<file path="src/rtl/node_row_mapper.sv">
// Node-index to matrix-row mapper: builds a table that skips the reference (ground) node
// one entry per cycle, then answers registered lookups from downstream matrix-fill stages.
module node_row_mapper #(
  parameter int IDX_W     = 5,
  parameter int MAX_NODES = 31
) (
  input  logic             clk,
  input  logic             program_resetn,
  input  logic             start_process,
  output logic             end_process,
  input  logic [IDX_W-1:0] numNodes,
  input  logic [IDX_W-1:0] ground_node,
  input  logic [IDX_W-1:0] lookup_node,
  output logic [IDX_W-1:0] lookup_row,
  output logic             lookup_valid,
  output logic [IDX_W-1:0] num_rows,
  output logic             busy,
  output logic             map_err
);

  localparam logic [IDX_W-1:0] ONE   = IDX_W'(1);
  localparam logic [IDX_W-1:0] TWO   = IDX_W'(2);
  localparam logic [IDX_W:0]   MAX_N = (IDX_W+1)'(MAX_NODES);

  typedef enum logic [2:0] {
    S_IDLE  = 3'd0,
    S_LATCH = 3'd1,
    S_BUILD = 3'd2,
    S_DONE  = 3'd3,
    S_ERROR = 3'd4
  } state_t;

  state_t                            state_q, state_d;
  logic                              start_q;
  logic [IDX_W-1:0]                  n_q, n_d, g_q, g_d, i_q, i_d;
  logic [IDX_W-1:0]                  num_rows_q, num_rows_d;
  logic                              map_err_q, map_err_d;
  logic                              end_q, end_d, busy_q, busy_d;
  logic [MAX_NODES-1:0]              valid_q, valid_d;
  logic [MAX_NODES-1:0][IDX_W-1:0]   rows_q, rows_d;
  logic [IDX_W-1:0]                  lookup_row_q, lookup_row_d;
  logic                              lookup_valid_q, lookup_valid_d;
  logic                              start_edge_s;

  assign start_edge_s = start_process & ~start_q;

  // Next-state, table build and registered-output computation.
  always_comb begin
    state_d    = state_q;
    n_d        = n_q;
    g_d        = g_q;
    i_d        = i_q;
    num_rows_d = num_rows_q;
    map_err_d  = map_err_q;
    valid_d    = valid_q;
    rows_d     = rows_q;
    case (state_q)
      S_IDLE: begin
        if (start_edge_s) begin
          n_d       = numNodes;
          g_d       = ground_node;
          valid_d   = '0;
          map_err_d = 1'b0;
          state_d   = S_LATCH;
        end else begin
          state_d = S_IDLE;
        end
      end
      S_LATCH: begin
        if ((n_q < TWO) || (g_q >= n_q) || ({1'b0, n_q} > MAX_N)) begin
          map_err_d  = 1'b1;
          num_rows_d = '0;
          state_d    = S_ERROR;
        end else begin
          num_rows_d = n_q - ONE;
          i_d        = '0;
          state_d    = S_BUILD;
        end
      end
      S_BUILD: begin
        // Rows below the ground node keep their index; rows above shift down by one.
        if (i_q < g_q) begin
          valid_d[i_q] = 1'b1;
          rows_d[i_q]  = i_q;
        end else if (i_q == g_q) begin
          valid_d[i_q] = 1'b0;
        end else begin
          valid_d[i_q] = 1'b1;
          rows_d[i_q]  = i_q - ONE;
        end
        i_d = i_q + ONE;
        if (i_q == (n_q - ONE)) begin
          state_d = S_DONE;
        end else begin
          state_d = S_BUILD;
        end
      end
      S_DONE, S_ERROR: begin
        if (!start_process) begin
          state_d = S_IDLE;
        end else begin
          state_d = state_q;
        end
      end
      default: begin
        state_d = S_IDLE;
      end
    endcase

    end_d  = (state_d == S_DONE) || (state_d == S_ERROR);
    busy_d = (state_d == S_LATCH) || (state_d == S_BUILD);

    if ((state_q == S_DONE) && (lookup_node < n_q) && valid_q[lookup_node]) begin
      lookup_valid_d = 1'b1;
      lookup_row_d   = rows_q[lookup_node];
    end else begin
      lookup_valid_d = 1'b0;
      lookup_row_d   = '0;
    end
  end

  // State and output registers; start_q resets high so a level held through reset is not an edge.
  always_ff @(posedge clk or negedge program_resetn) begin
    if (!program_resetn) begin
      state_q        <= S_IDLE;
      start_q        <= 1'b1;
      n_q            <= '0;
      g_q            <= '0;
      i_q            <= '0;
      num_rows_q     <= '0;
      map_err_q      <= 1'b0;
      end_q          <= 1'b0;
      busy_q         <= 1'b0;
      valid_q        <= '0;
      rows_q         <= '0;
      lookup_row_q   <= '0;
      lookup_valid_q <= 1'b0;
    end else begin
      state_q        <= state_d;
      start_q        <= start_process;
      n_q            <= n_d;
      g_q            <= g_d;
      i_q            <= i_d;
      num_rows_q     <= num_rows_d;
      map_err_q      <= map_err_d;
      end_q          <= end_d;
      busy_q         <= busy_d;
      valid_q        <= valid_d;
      rows_q         <= rows_d;
      lookup_row_q   <= lookup_row_d;
      lookup_valid_q <= lookup_valid_d;
    end
  end

  assign end_process  = end_q;
  assign busy         = busy_q;
  assign map_err      = map_err_q;
  assign num_rows     = num_rows_q;
  assign lookup_row   = lookup_row_q;
  assign lookup_valid = lookup_valid_q;

endmodule

</file>
<file path="config.mk">
export PLATFORM = ihp-sg13g2
export DESIGN_NAME = node_row_mapper
export DESIGN_NICKNAME = d
export VERILOG_FILES = /design/src/rtl/node_row_mapper.sv
export SDC_FILE = /design/constraint.sdc
export NUM_CORES = 1
export LEC_CHECK = 0
export ABC_AREA = 1
export BUFFER_PORTS_ARGS = -buffer_cell sg13g2_buf_2
export CAP_MARGIN = 25
export CORE_ASPECT_RATIO = 0.7
export CORE_MARGIN = 17
export CORE_UTILIZATION = 55
export DETAILED_ROUTE_END_ITERATION = 10
export GPL_TIMING_DRIVEN = 0
export HOLD_SLACK_MARGIN = 0.15
export PLACE_DENSITY_LB_ADDON = 0.15
export SLEW_MARGIN = 10
export SYNTH_ARGS = -nofsm -noshare
export SYNTH_HDL_FRONTEND = slang
export SYNTH_SLANG_ARGS = --single-unit
</file>
<file path="constraint.sdc">
create_clock -name clk -period 2.4 [get_ports clk]
set_input_delay 0.48 -clock clk [delete_from_list [all_inputs] [get_ports clk]]
set_output_delay 0.48 -clock clk [all_outputs]
set_load 0.01 [all_outputs]
</file>
Word level (Yosys, flattened, before mapping)
Cells that the tools add are included.
{"block": "totals", "input_bits": 18, "ff_bits": 219, "output_inout_bits": 14, "elab_cells": 117}
{"block": "classes", "eq_ne": 14, "bitwise_logic": 5, "n_lt_le_gt_ge": 7, "muxes": 29, "n_reduce_logical": 16, "add_sub_neg": 3}
{"operator": "$bwmux 155", "count": 2}
{"operator": "$mux 155", "count": 2}
{"operator": "$mux 31", "count": 3}
{"operator": "$pmux 31 s2", "count": 1}
{"operator": "$and 31x31->31", "count": 1}
{"operator": "$not 31->31", "count": 1}
{"operator": "$or 31x31->31", "count": 1}
{"operator": "$bmux 5 s5", "count": 1}
{"operator": "$demux 5 s5", "count": 1}
{"operator": "$mux 5", "count": 5}
{"operator": "$eq 3x2->1 const B", "count": 4}
{"operator": "$lt 5x6->1 const B", "count": 2}
{"operator": "$pmux 3 s4", "count": 1}
{"operator": "$eq 5x5->1", "count": 2}
{"operator": "$lt 5x5->1", "count": 2}
{"operator": "$pmux 5 s2", "count": 1}
{"operator": "$sub 5x1->5 const B", "count": 2}
{"operator": "$ne 2x2->1 const B", "count": 4}
{"operator": "$reduce_and 2->1", "count": 4}
{"operator": "$mux 1", "count": 7}
{"operator": "$eq 3x1->1 const B", "count": 2}
{"operator": "$eq 3x3->1 const B", "count": 2}
{"operator": "$mux 3", "count": 2}
{"operator": "$reduce_bool 2->1", "count": 3}
{"operator": "other kinds (14)", "count": 18}

Logic depth before layout (Yosys ltp)
Gate-level depths: netlist of run 1.
{"block": "depth", "depth_word": 9, "depth_mapped": 12, "mapped_depth_nobuf": 11}

Least setup slack after synthesis of run 1
Ideal clock, no wire load.
{"block": "synth_path", "path_type": "input to register", "from": "input port lookup_node[0]", "to": "register lookup_row_q[0], in the netlist lookup_row[0]", "t_required_ps": 2277, "path_buffers": 2, "setup_time_ps": 123, "path_slack_ps": 1107, "path_stages": 11, "arrival_ps": 1170, "cell_sequence": "buf_8 > nor2_1 > buf_4 > nand2_1 > nor2_1 > nor2_1 > nand3_1 > nand2_1 > a21oi_1 > nand2_2 > nor2_1"}
{"block": "synth_between", "elab_chain_len": 4, "elab_cells_between_ends": 8, "cone_classes": "1 x order compare; 5 x mux; 2 x reduce/logical"}
{"item": "start: declaration", "line": "13", "text": "input logic [IDX_W-1:0] lookup_node,"}
{"item": "$bmux 1 s5 or $lt 5x5->1 (tied branches)", "line": "113", "text": "if ((state_q == S_DONE) && (lookup_node < n_q) && valid_q[lookup_node]) begin"}
{"item": "$mux 1 (not written as such) or $logic_and 1x1->1 (tied branches)", "line": "113"}
{"item": "$logic_and 1x1->1", "line": "113"}
{"item": "$mux 5 *", "line": "113"}
{"item": "named net lookup_row_d[0]", "line": "41", "text": "logic [IDX_W-1:0] lookup_row_q, lookup_row_d;"}
{"item": "end signal: assignment", "line": "150", "text": "lookup_row_q <= lookup_row_d;"}
{"item": "end: declaration", "line": "41"}
Mark *: on every way through the listed nets, which the timed path passes. The rest lies on a longest branch. The select of a mux whose other input is x is not followed.
A chain may end at the register's enable or synchronous reset.

Final worst setup path of run 1
{"block": "layout_path", "from": "input port lookup_node[2]", "to": "register lookup_row_q[3], in the netlist lookup_row[3]"}
Same word-level chain as after synthesis.

==> results.cfg, run 1 <==
[sta]
slew_viol_final = 0
rsz0062_at_grt = false
slew-limit-headroom_pct = 84.5
max_freq_ghz = 0.486
setup_violations = 0
period_share_pct = 85.7
finalHoldViolations = 0
setup_ws_ps = 343
tightest_slew_ps = 387
clock-skew-final_ps = 5.94
fanout_violations = 1
finalCriticalPeriod_ps = 2060

[final_layout]
multi_input_area_mm2 = 0.00539
postLayoutCellArea_mm2 = 0.0160
layout.nets = 1110
final_cell_mix = 173 x nand2_1, 135 x dfrbpq_1, 122 x inv_1, 104 x nor2_1, 104 x o21ai_1
post-route-util_pct = 66.0
drive_gt1_share_pct = 15.6
nFillCells = 1212
syn_to_final_growth_pct = 16.2
seqCellArea_mm2 = 0.00661
layout_commonest_cell = nand2_1
antennaDiodeCount = 0

[placed_design]
preCtsSetupSlack_ps = 98.3
portBuffers = 28
placed_cell_area_mm2 = 0.0144
gp_congestion = 0.464
dp_hpwl_um = 24600

[drt]
dr_wl_metal3_um = 16300
ant_nets = 0
finalWirelength_um = 32200
drt_iter0_markers = 396
drc = 0
vias = 6828
first_pass_iters = 4
vias_per_cell = 6.22
wl_metal4_um = 1390
wl_per_cell_um = 29.3
drt-metal2-wl_um = 13800

[logic_synthesis]
synth.area.top_cells = dfrbpq_1 48%, nand2_1 9.1%, o21ai_1 6.9%
synthCells = 954
ys_types = 29
synth_top_area_cell = dfrbpq_1
yosysSeqAreaShare_pct = 48.0
ys_seq_elements = 135
yosysTopAreaCellShare_pct = 48.0
syn_area_mm2 = 0.0138
ys.warnings.count = 1
syn_nets = 972
syn_area_per_cell_um2 = 14.4

[floorplanning]
start_util_pct = 56.8
die_h_um = 166
die_x_um = 223
fp.coreArea_mm2 = 0.0242
taps = 0
ios = 32
placementRows = 34
fp.dieArea_mm2 = 0.0371

[setup_path]
cp-end-kind = register
reg2reg_slack_ps = 590
critPathMaxFanout = 8
arrival_ps = 2290
slowest_delay_ps = 310
critPathSlowestCell = nor3_1
crit_buf_inv = 7
cp_data_required_time_ps = 2640
crit_family = buffers and inverters
start_kind = primary input
crit_chain = buf_2 > inv_2 > buf_8 > buf_1 > buf_8 > buf_1 > nand3_1 > nor3_1 > nor2_1 > inv_1 > a21oi_1 > nor2_1 > nor2b_1
critPathKind = in2reg

[clock_tree]
cts_buffers = 49
insertion_delay_ps = 370
numClockSinks = 135
cts_setup_buffers = 0
htreeDepth = 5
clk_pin_slew_ps = 20
cts_resized = 0
ctsHoldBuffers = 0
clockRootBuffer = buf_8
cts_tree = built
clock_path_buffers = 3

[global_routing]
grt_pass1_wl_um = 49300
first_global_vias = 7030
antenna_found_initial = 0
track_usage_pct = 11.7
grt_start_max_net_pins = 17
gr-total-overflow = 0

[pwr]
powerDensity_mw_per_mm2 = 517
vdd_ir_drop_max_v = 0.0103
power.leakage_nw = 625

[run_status]
violations = fanout limit
outcome = complete, but fails checks

[min_path]
hold_path.class = in2reg

[run]
maxCapViolCount = 0
## synth_stat cells
cell      count
nand2_1     173
dfrbpq_1    135
inv_1       115
nor2_1      104
o21ai_1     104
nand3_1      75
a21oi_1      72
buf_8        29
nand2_2      27
nand2b_1     19
buf_2        16
nor2b_1      15
nor3_1       12
a22oi_1       9
buf_4         9
xnor2_1       8
buf_1         7
inv_2         7
and2_1        5
inv_8         2
nand4_1       2
nor2_2        2
a21o_1        1
a221oi_1      1
and3_1        1
buf_16        1
mux2_1        1
nand3b_1      1
nor2b_2       1
## cells by family after synthesis
logic type	after synthesis	synth area share [%]
multiplexers	1	0.132
AO/OA/AOI/OAI	187	12.5
buffers and inverters	186	12.8
flip-flops	135	48.0
XOR/XNOR	8	0.843
AND/OR/NAND/NOR	437	25.6
## metrics by stage
stage	cells	hold WS, ps	TNS, ps	power [mW]
after detailed placement	1041	272	0	5.41
after global routing	1097	218	0	8.56
after floorplan	954	260	0	4.82
after CTS	1097	228	0	8.22
after global placement	982	273	-2540	5.30
final	1097	252	0	8.26
## layout make-up
type | count | share of cell area, %
clock inverter | 7 | 0.238
inverter | 124 | 4.46
multi-input combinational | 633 | 33.7
timing repair buffer | 87 | 4.27
buffer | 62 | 6.60
sequential | 135 | 41.4
clock buffer | 49 | 9.41
## power breakdown
part / internal (mW) / total [mW] / switching [mW]
logic: 0.623 / 1.71 / 1.08
clock network: 1.98 / 2.82 / 0.842
registers: 3.59 / 3.73 / 0.142
## registers in the layout (all words and copies together), names as in the netlist
register	count
busy	1
end_process	1
g_q	5
i_q	5
lookup_row	5
lookup_valid	1
map_err	1
n_q	5
num_rows	5
rows_q	71
start_q	1
state_q	3
valid_q	31
## per-layer routing
layer,GRT usage (%),vias up,part of all wire [%]
Metal5,0.569,-,2.0
Metal4,0.162,29,4.3
Metal3,22.1,245,51
Metal2,24.1,3124,43
Metal1,-,3430,-
## worst paths after layout
check	from	endpoint	cells after the start
min in group asynchronous	program_resetn	i_q[2]$_DFFE_PN0P_	2
setup reg to reg	state_q[2]$_DFF_PN0_	rows_q[95]$_DFFE_PN0P_	10
setup / recovery	lookup_node[2]	lookup_row[3]$_DFF_PN0_	13
hold reg to reg	rows_q[104]$_DFFE_PN0P_	rows_q[104]$_DFFE_PN0P_	1
max in group asynchronous	program_resetn	rows_q[96]$_DFFE_PN0P_	5
hold / removal	start_process	start_q$_DFF_PN1_	2
Note: power is estimated with default switching activity, not from simulation.
==> run 2, diff against run 1 <==
- CELL_PAD_IN_SITES_DETAIL_PLACEMENT: unset -> 2
- CELL_PAD_IN_SITES_GLOBAL_PLACEMENT: unset -> 2
- CORE_UTILIZATION: 55 -> 41
==> results.cfg, run 2 (synthesis gave the netlist of run 1 again) <==
[setup_path]
start_kind = primary input
cp-end-kind = register
critPathMaxFanout = 8
cp_data_required_time_ps = 2640
arrival_ps = 2360
critPathKind = in2reg

[pwr]
power.internal_mw = 6.20
power_switching_mw = 2.18
swShare_pct = 26.0
power.leakage_nw = 1140
seqPwrFrac_pct = 44.6
power_mw = 8.38
combPwrFrac_pct = 21.5
powerDensity_mw_per_mm2 = 524
vdd_ir_drop_max_v = 0.0121
p_clk_share_pct = 33.9

[clock_tree]
cts_tree = built
clockRootBuffer = buf_8
clock_path_buffers = 3
cts_resized = 0
cts_setup_buffers = 0
htreeDepth = 5
cts_buffers = 49
insertion_delay_ps = 370
ctsHoldBuffers = 0
clk_pin_slew_ps = 30
numClockSinks = 135

[drt]
first_pass_iters = 4
vias = 6753
wl_per_cell_um = 35.9
finalWirelength_um = 39400
drt_iter0_markers = 306
vias_per_cell = 6.16
drc = 0
ant_nets = 0

[run]
maxCapViolCount = 0

[global_routing]
track_usage_pct = 11.1
first_global_vias = 7624
metal3_usage_pct = 20.9
grt_start_max_net_pins = 17
gr-total-overflow = 0
antenna_found_initial = 0
top_usage_layer = Metal2
grt_pass1_wl_um = 58800
grtUsagemetal2_pct = 23.4
globalRoutemetal4Util_pct = 0.412

[final_layout]
final_cell_mix = 173 x nand2_1, 135 x dfrbpq_1, 122 x inv_1, 104 x nor2_1, 104 x o21ai_1
largest_registers = rows_q x71, valid_q x31
antennaDiodeCount = 0
syn_to_final_growth_pct = 16.2
multi_input_area_mm2 = 0.00539
layoutNonFillerInstCount = 1097
largest_register_ffs = 71
layout.nets = 1110
layout_commonest_cell = nand2_1
top_register = rows_q
seqCellArea_mm2 = 0.00661
nFillCells = 2144
drive_gt1_share_pct = 15.6

[min_path]
hold_path.class = in2reg

[sta]
max_freq_ghz = 0.473
slew-limit-headroom_pct = 84.8
clock-skew-final_ps = 4.95
rsz0062_at_grt = false
finalCriticalPeriod_ps = 2120
slew_viol_final = 0
holdWs_ps = 245
setup_violations = 0
setup_ws_ps = 284
tightest_slew_ps = 382
period_share_pct = 88.2
fanout_violations = 1
finalHoldViolations = 0

[floorplanning]
ios = 32
fp.coreArea_mm2 = 0.0330
placementRows = 40
die_h_um = 187
taps = 0
die_x_um = 253
fp.dieArea_mm2 = 0.0474
start_util_pct = 41.7

[run_status]
outcome = complete, but fails checks
violations = fanout limit

[placed_design]
preCtsSetupSlack_ps = -58.9
dp_hpwl_um = 30500
gp_congestion = 0.473
portBuffers = 28
dp.cells = 1041
## run 2: cell counts in the layout (fill, tap and decap cells not counted)
Identical to the previous run, type by type.
## run 2: metrics by stage
| stage | cell area (um^2) | setup TNS (ps) | utilization (%) |
|---|---|---|---|
| after global placement | 14000 | -7870 | 42.5 |
| after CTS | 16000 | 0 | 48.4 |
| final | 16000 | 0 | 48.4 |
| after detailed placement | 14400 | -58.9 | 43.8 |
| after global routing | 16000 | 0 | 48.4 |
| after floorplan | 13800 | 0 | - |
## run 2: worst paths after layout
path,cells after the start,slack (ps),start,to
worst max-delay path,13,280,lookup_node[2],lookup_row[3]$_DFF_PN0_
worst min-delay path,2,240,start_process,start_q$_DFF_PN1_
worst max register to register,13,520,i_q[2]$_DFFE_PN0P_,rows_q[101]$_DFFE_PN0P_
worst min register to register,1,280,rows_q[133]$_DFFE_PN0P_,rows_q[133]$_DFFE_PN0P_
max in group asynchronous,5,1140,program_resetn,rows_q[107]$_DFFE_PN0P_
min in group asynchronous,2,490,program_resetn,rows_q[71]$_DFFE_PN0P_
## run 2: layer usage
metal | part of all wire (%) | wire, um | vias to the layer above
Metal5 | 0.018 | 7 | -
Metal4 | 1.9 | 759 | 2
Metal3 | 52 | 20500 | 102
Metal2 | 46 | 18100 | 3211
Metal1 | - | - | 3438
## run 2: area by class of cell
type / instances / area share (%)
Clock buffer: 49 / 9.41
Multi-Input combinational cell: 633 / 33.7
Timing Repair Buffer: 87 / 4.27
Sequential cell: 135 / 41.4
Inverter: 124 / 4.46
Clock inverter: 7 / 0.238
Buffer: 62 / 6.60
## run 2: power by group through the flow
stage | clock, mW | sequential, mW | combinational [mW]
after floorplan | 0 | 3.73 | 1.09
after global placement | 0 | 3.76 | 1.61
after detailed placement | 0 | 3.76 | 1.77
after CTS | 2.85 | 3.74 | 1.79
after global routing | 2.96 | 3.76 | 1.98
final | 2.84 | 3.74 | 1.80
## run 2: critical path, stage by stage
cell,delay (ps)
buf_2,90
inv_2,50
buf_8,70
buf_1,240
buf_8,160
buf_1,300
nand3_1,280
nor3_1,320
nor2_1,80
inv_1,60
a21oi_1,50
nor2_1,70
nor2b_1,110
==> run 3, diff against run 2 <==
- CORE_UTILIZATION: 41 -> 40
==> results.cfg, run 3 (synthesis gave the netlist of run 1 again) <==
[run_status]
outcome = complete, but fails checks
violations = fanout limit

[min_path]
holdCritStartpoint = start_process
hold_path.class = in2reg
hold_depth = 2
holdPathEnd = start_q$_DFF_PN1_

[setup_path]
cp-end-kind = register
slowest_delay_ps = 320
reg2reg_slack_ps = 490
cp_data_required_time_ps = 2650
critPathSlowestCell = nor3_1
critPathMaxFanout = 8
rr_worst_depth = 10
start_kind = primary input
critPathKind = in2reg
crit_chain = buf_2 > inv_2 > buf_8 > buf_1 > buf_8 > buf_1 > nand3_1 > nor3_1 > nor2_1 > inv_1 > a21oi_1 > nor2_1 > nor2b_1
rr_endpoint = rows_q[105]$_DFFE_PN0P_
arrival_ps = 2380
worstReg2RegStart = state_q[2]$_DFF_PN0_

[clock_tree]
insertion_delay_ps = 380
htreeDepth = 5
clock_path_buffers = 3
clockRootBuffer = buf_8
numClockSinks = 135
cts_buffers = 49
clk_pin_slew_ps = 30
cts_setup_buffers = 0
ctsHoldBuffers = 0
cts_tree = built
cts_resized = 0

[drt]
ant_nets = 0
finalWirelength_um = 39700
vias = 6674
drc = 0
drt_iter0_markers = 315
wl_per_cell_um = 36.2
vias_per_cell = 6.09
first_pass_iters = 6

[floorplanning]
taps = 0
fp.dieArea_mm2 = 0.0484
die_x_um = 256
ios = 32
placementRows = 40
die_h_um = 189
fp.coreArea_mm2 = 0.0335
start_util_pct = 41.1

[global_routing]
gr-total-overflow = 0
track_usage_pct = 11.1
first_global_vias = 7534
grt_pass1_wl_um = 58800
antenna_found_initial = 0
grt_start_max_net_pins = 17

[sta]
slew_viol_final = 0
fanout_violations = 1
finalHoldViolations = 0
max_freq_ghz = 0.470
finalCriticalPeriod_ps = 2130
clock-skew-final_ps = 12.9
period_share_pct = 88.7
slew-limit-headroom_pct = 84.2
tightest_slew_ps = 397
holdWs_ps = 232
rsz0062_at_grt = false
setup_violations = 0

[final_layout]
syn_to_final_growth_pct = 16.1
largest_register_ffs = 71
seqCellArea_mm2 = 0.00661
layout.nets = 1109
antennaDiodeCount = 0
final_cell_mix = 173 x nand2_1, 135 x dfrbpq_1, 122 x inv_1, 104 x nor2_1, 104 x o21ai_1
layout_commonest_cell = nand2_1
drive_gt1_share_pct = 15.6
largest_registers = rows_q x71, valid_q x31
top_register = rows_q
multi_input_area_mm2 = 0.00539
postLayoutCellArea_mm2 = 0.0160
nFillCells = 2192
post-route-util_pct = 47.8

[pwr]
power.leakage_nw = 1160
powerDensity_mw_per_mm2 = 527
vdd_ir_drop_max_v = 0.0119

[run]
maxCapViolCount = 0

[placed_design]
placed_cell_area_mm2 = 0.0144
gp_congestion = 0.454
portBuffers = 28
dp_hpwl_um = 30400
-- run 3: changes by cell type in the layout (fill, tap and decap cells not counted) --
| cell | before | now |
|---|---|---|
| buf_1 | 66 | 65 |
-- run 3: critical path: cells and delay by family --
kind,cells,cell delay [ps]
compound gates,1,40
buf+inv,7,970
simple gates,5,880
-- run 3: routing by layer --
layer / vias to the layer above / share of wire, % / GRT usage, % / wire length, um
Metal2: 3161 / 47 / 23.7 / 18500
Metal4: 0 / 1.5 / 0.277 / 584
Metal3: 93 / 52 / 20.5 / 20500
Metal1: 3420 / - / - / -
Metal5: - / 0 / 0 / 0
-- run 3: power breakdown --
part | internal (mW) | switching [mW]
registers | 3.59 | 0.155
clock network | 1.99 | 0.891
logic | 0.624 | 1.18
total | 6.20 | 2.22
-- run 3: how the worst max path moves through the flow --
stage	startpoint	endpoint	slack [ps]
2_1_floorplan	lookup_node[0]	lookup_row[0]$_DFF_PN0_	1110
3_3_place_gp	program_resetn	rows_q[143]$_DFFE_PN0P_	-160
3_5_place_dp	lookup_node[2]	lookup_row[3]$_DFF_PN0_	-60
4_1_cts	lookup_node[2]	lookup_row[3]$_DFF_PN0_	300
5_1_grt	lookup_node[2]	lookup_row[3]$_DFF_PN0_	160
6_report	lookup_node[2]	lookup_row[3]$_DFF_PN0_	270
-- run 3: metrics by stage --
step                std cells  setup WS (ps)  setup TNS, ps  power (mW)
floorplan                 954           1110              0        4.82
global placement          982           -163         -10460        5.38
detailed placement       1040          -56.0          -56.0        5.54
CTS                      1096            305              0        8.43
global route             1096            156              0        8.77
finish                   1096            272              0        8.42
-- run 3: area by class of cell --
type	instances	area share, %
flip-flops and latches	135	41.4
multi-input cells	633	33.7
clock buffers	49	9.41
repair buffers	86	4.22
clock inverters	7	0.238
inverters	124	4.46
plain buffers	62	6.61
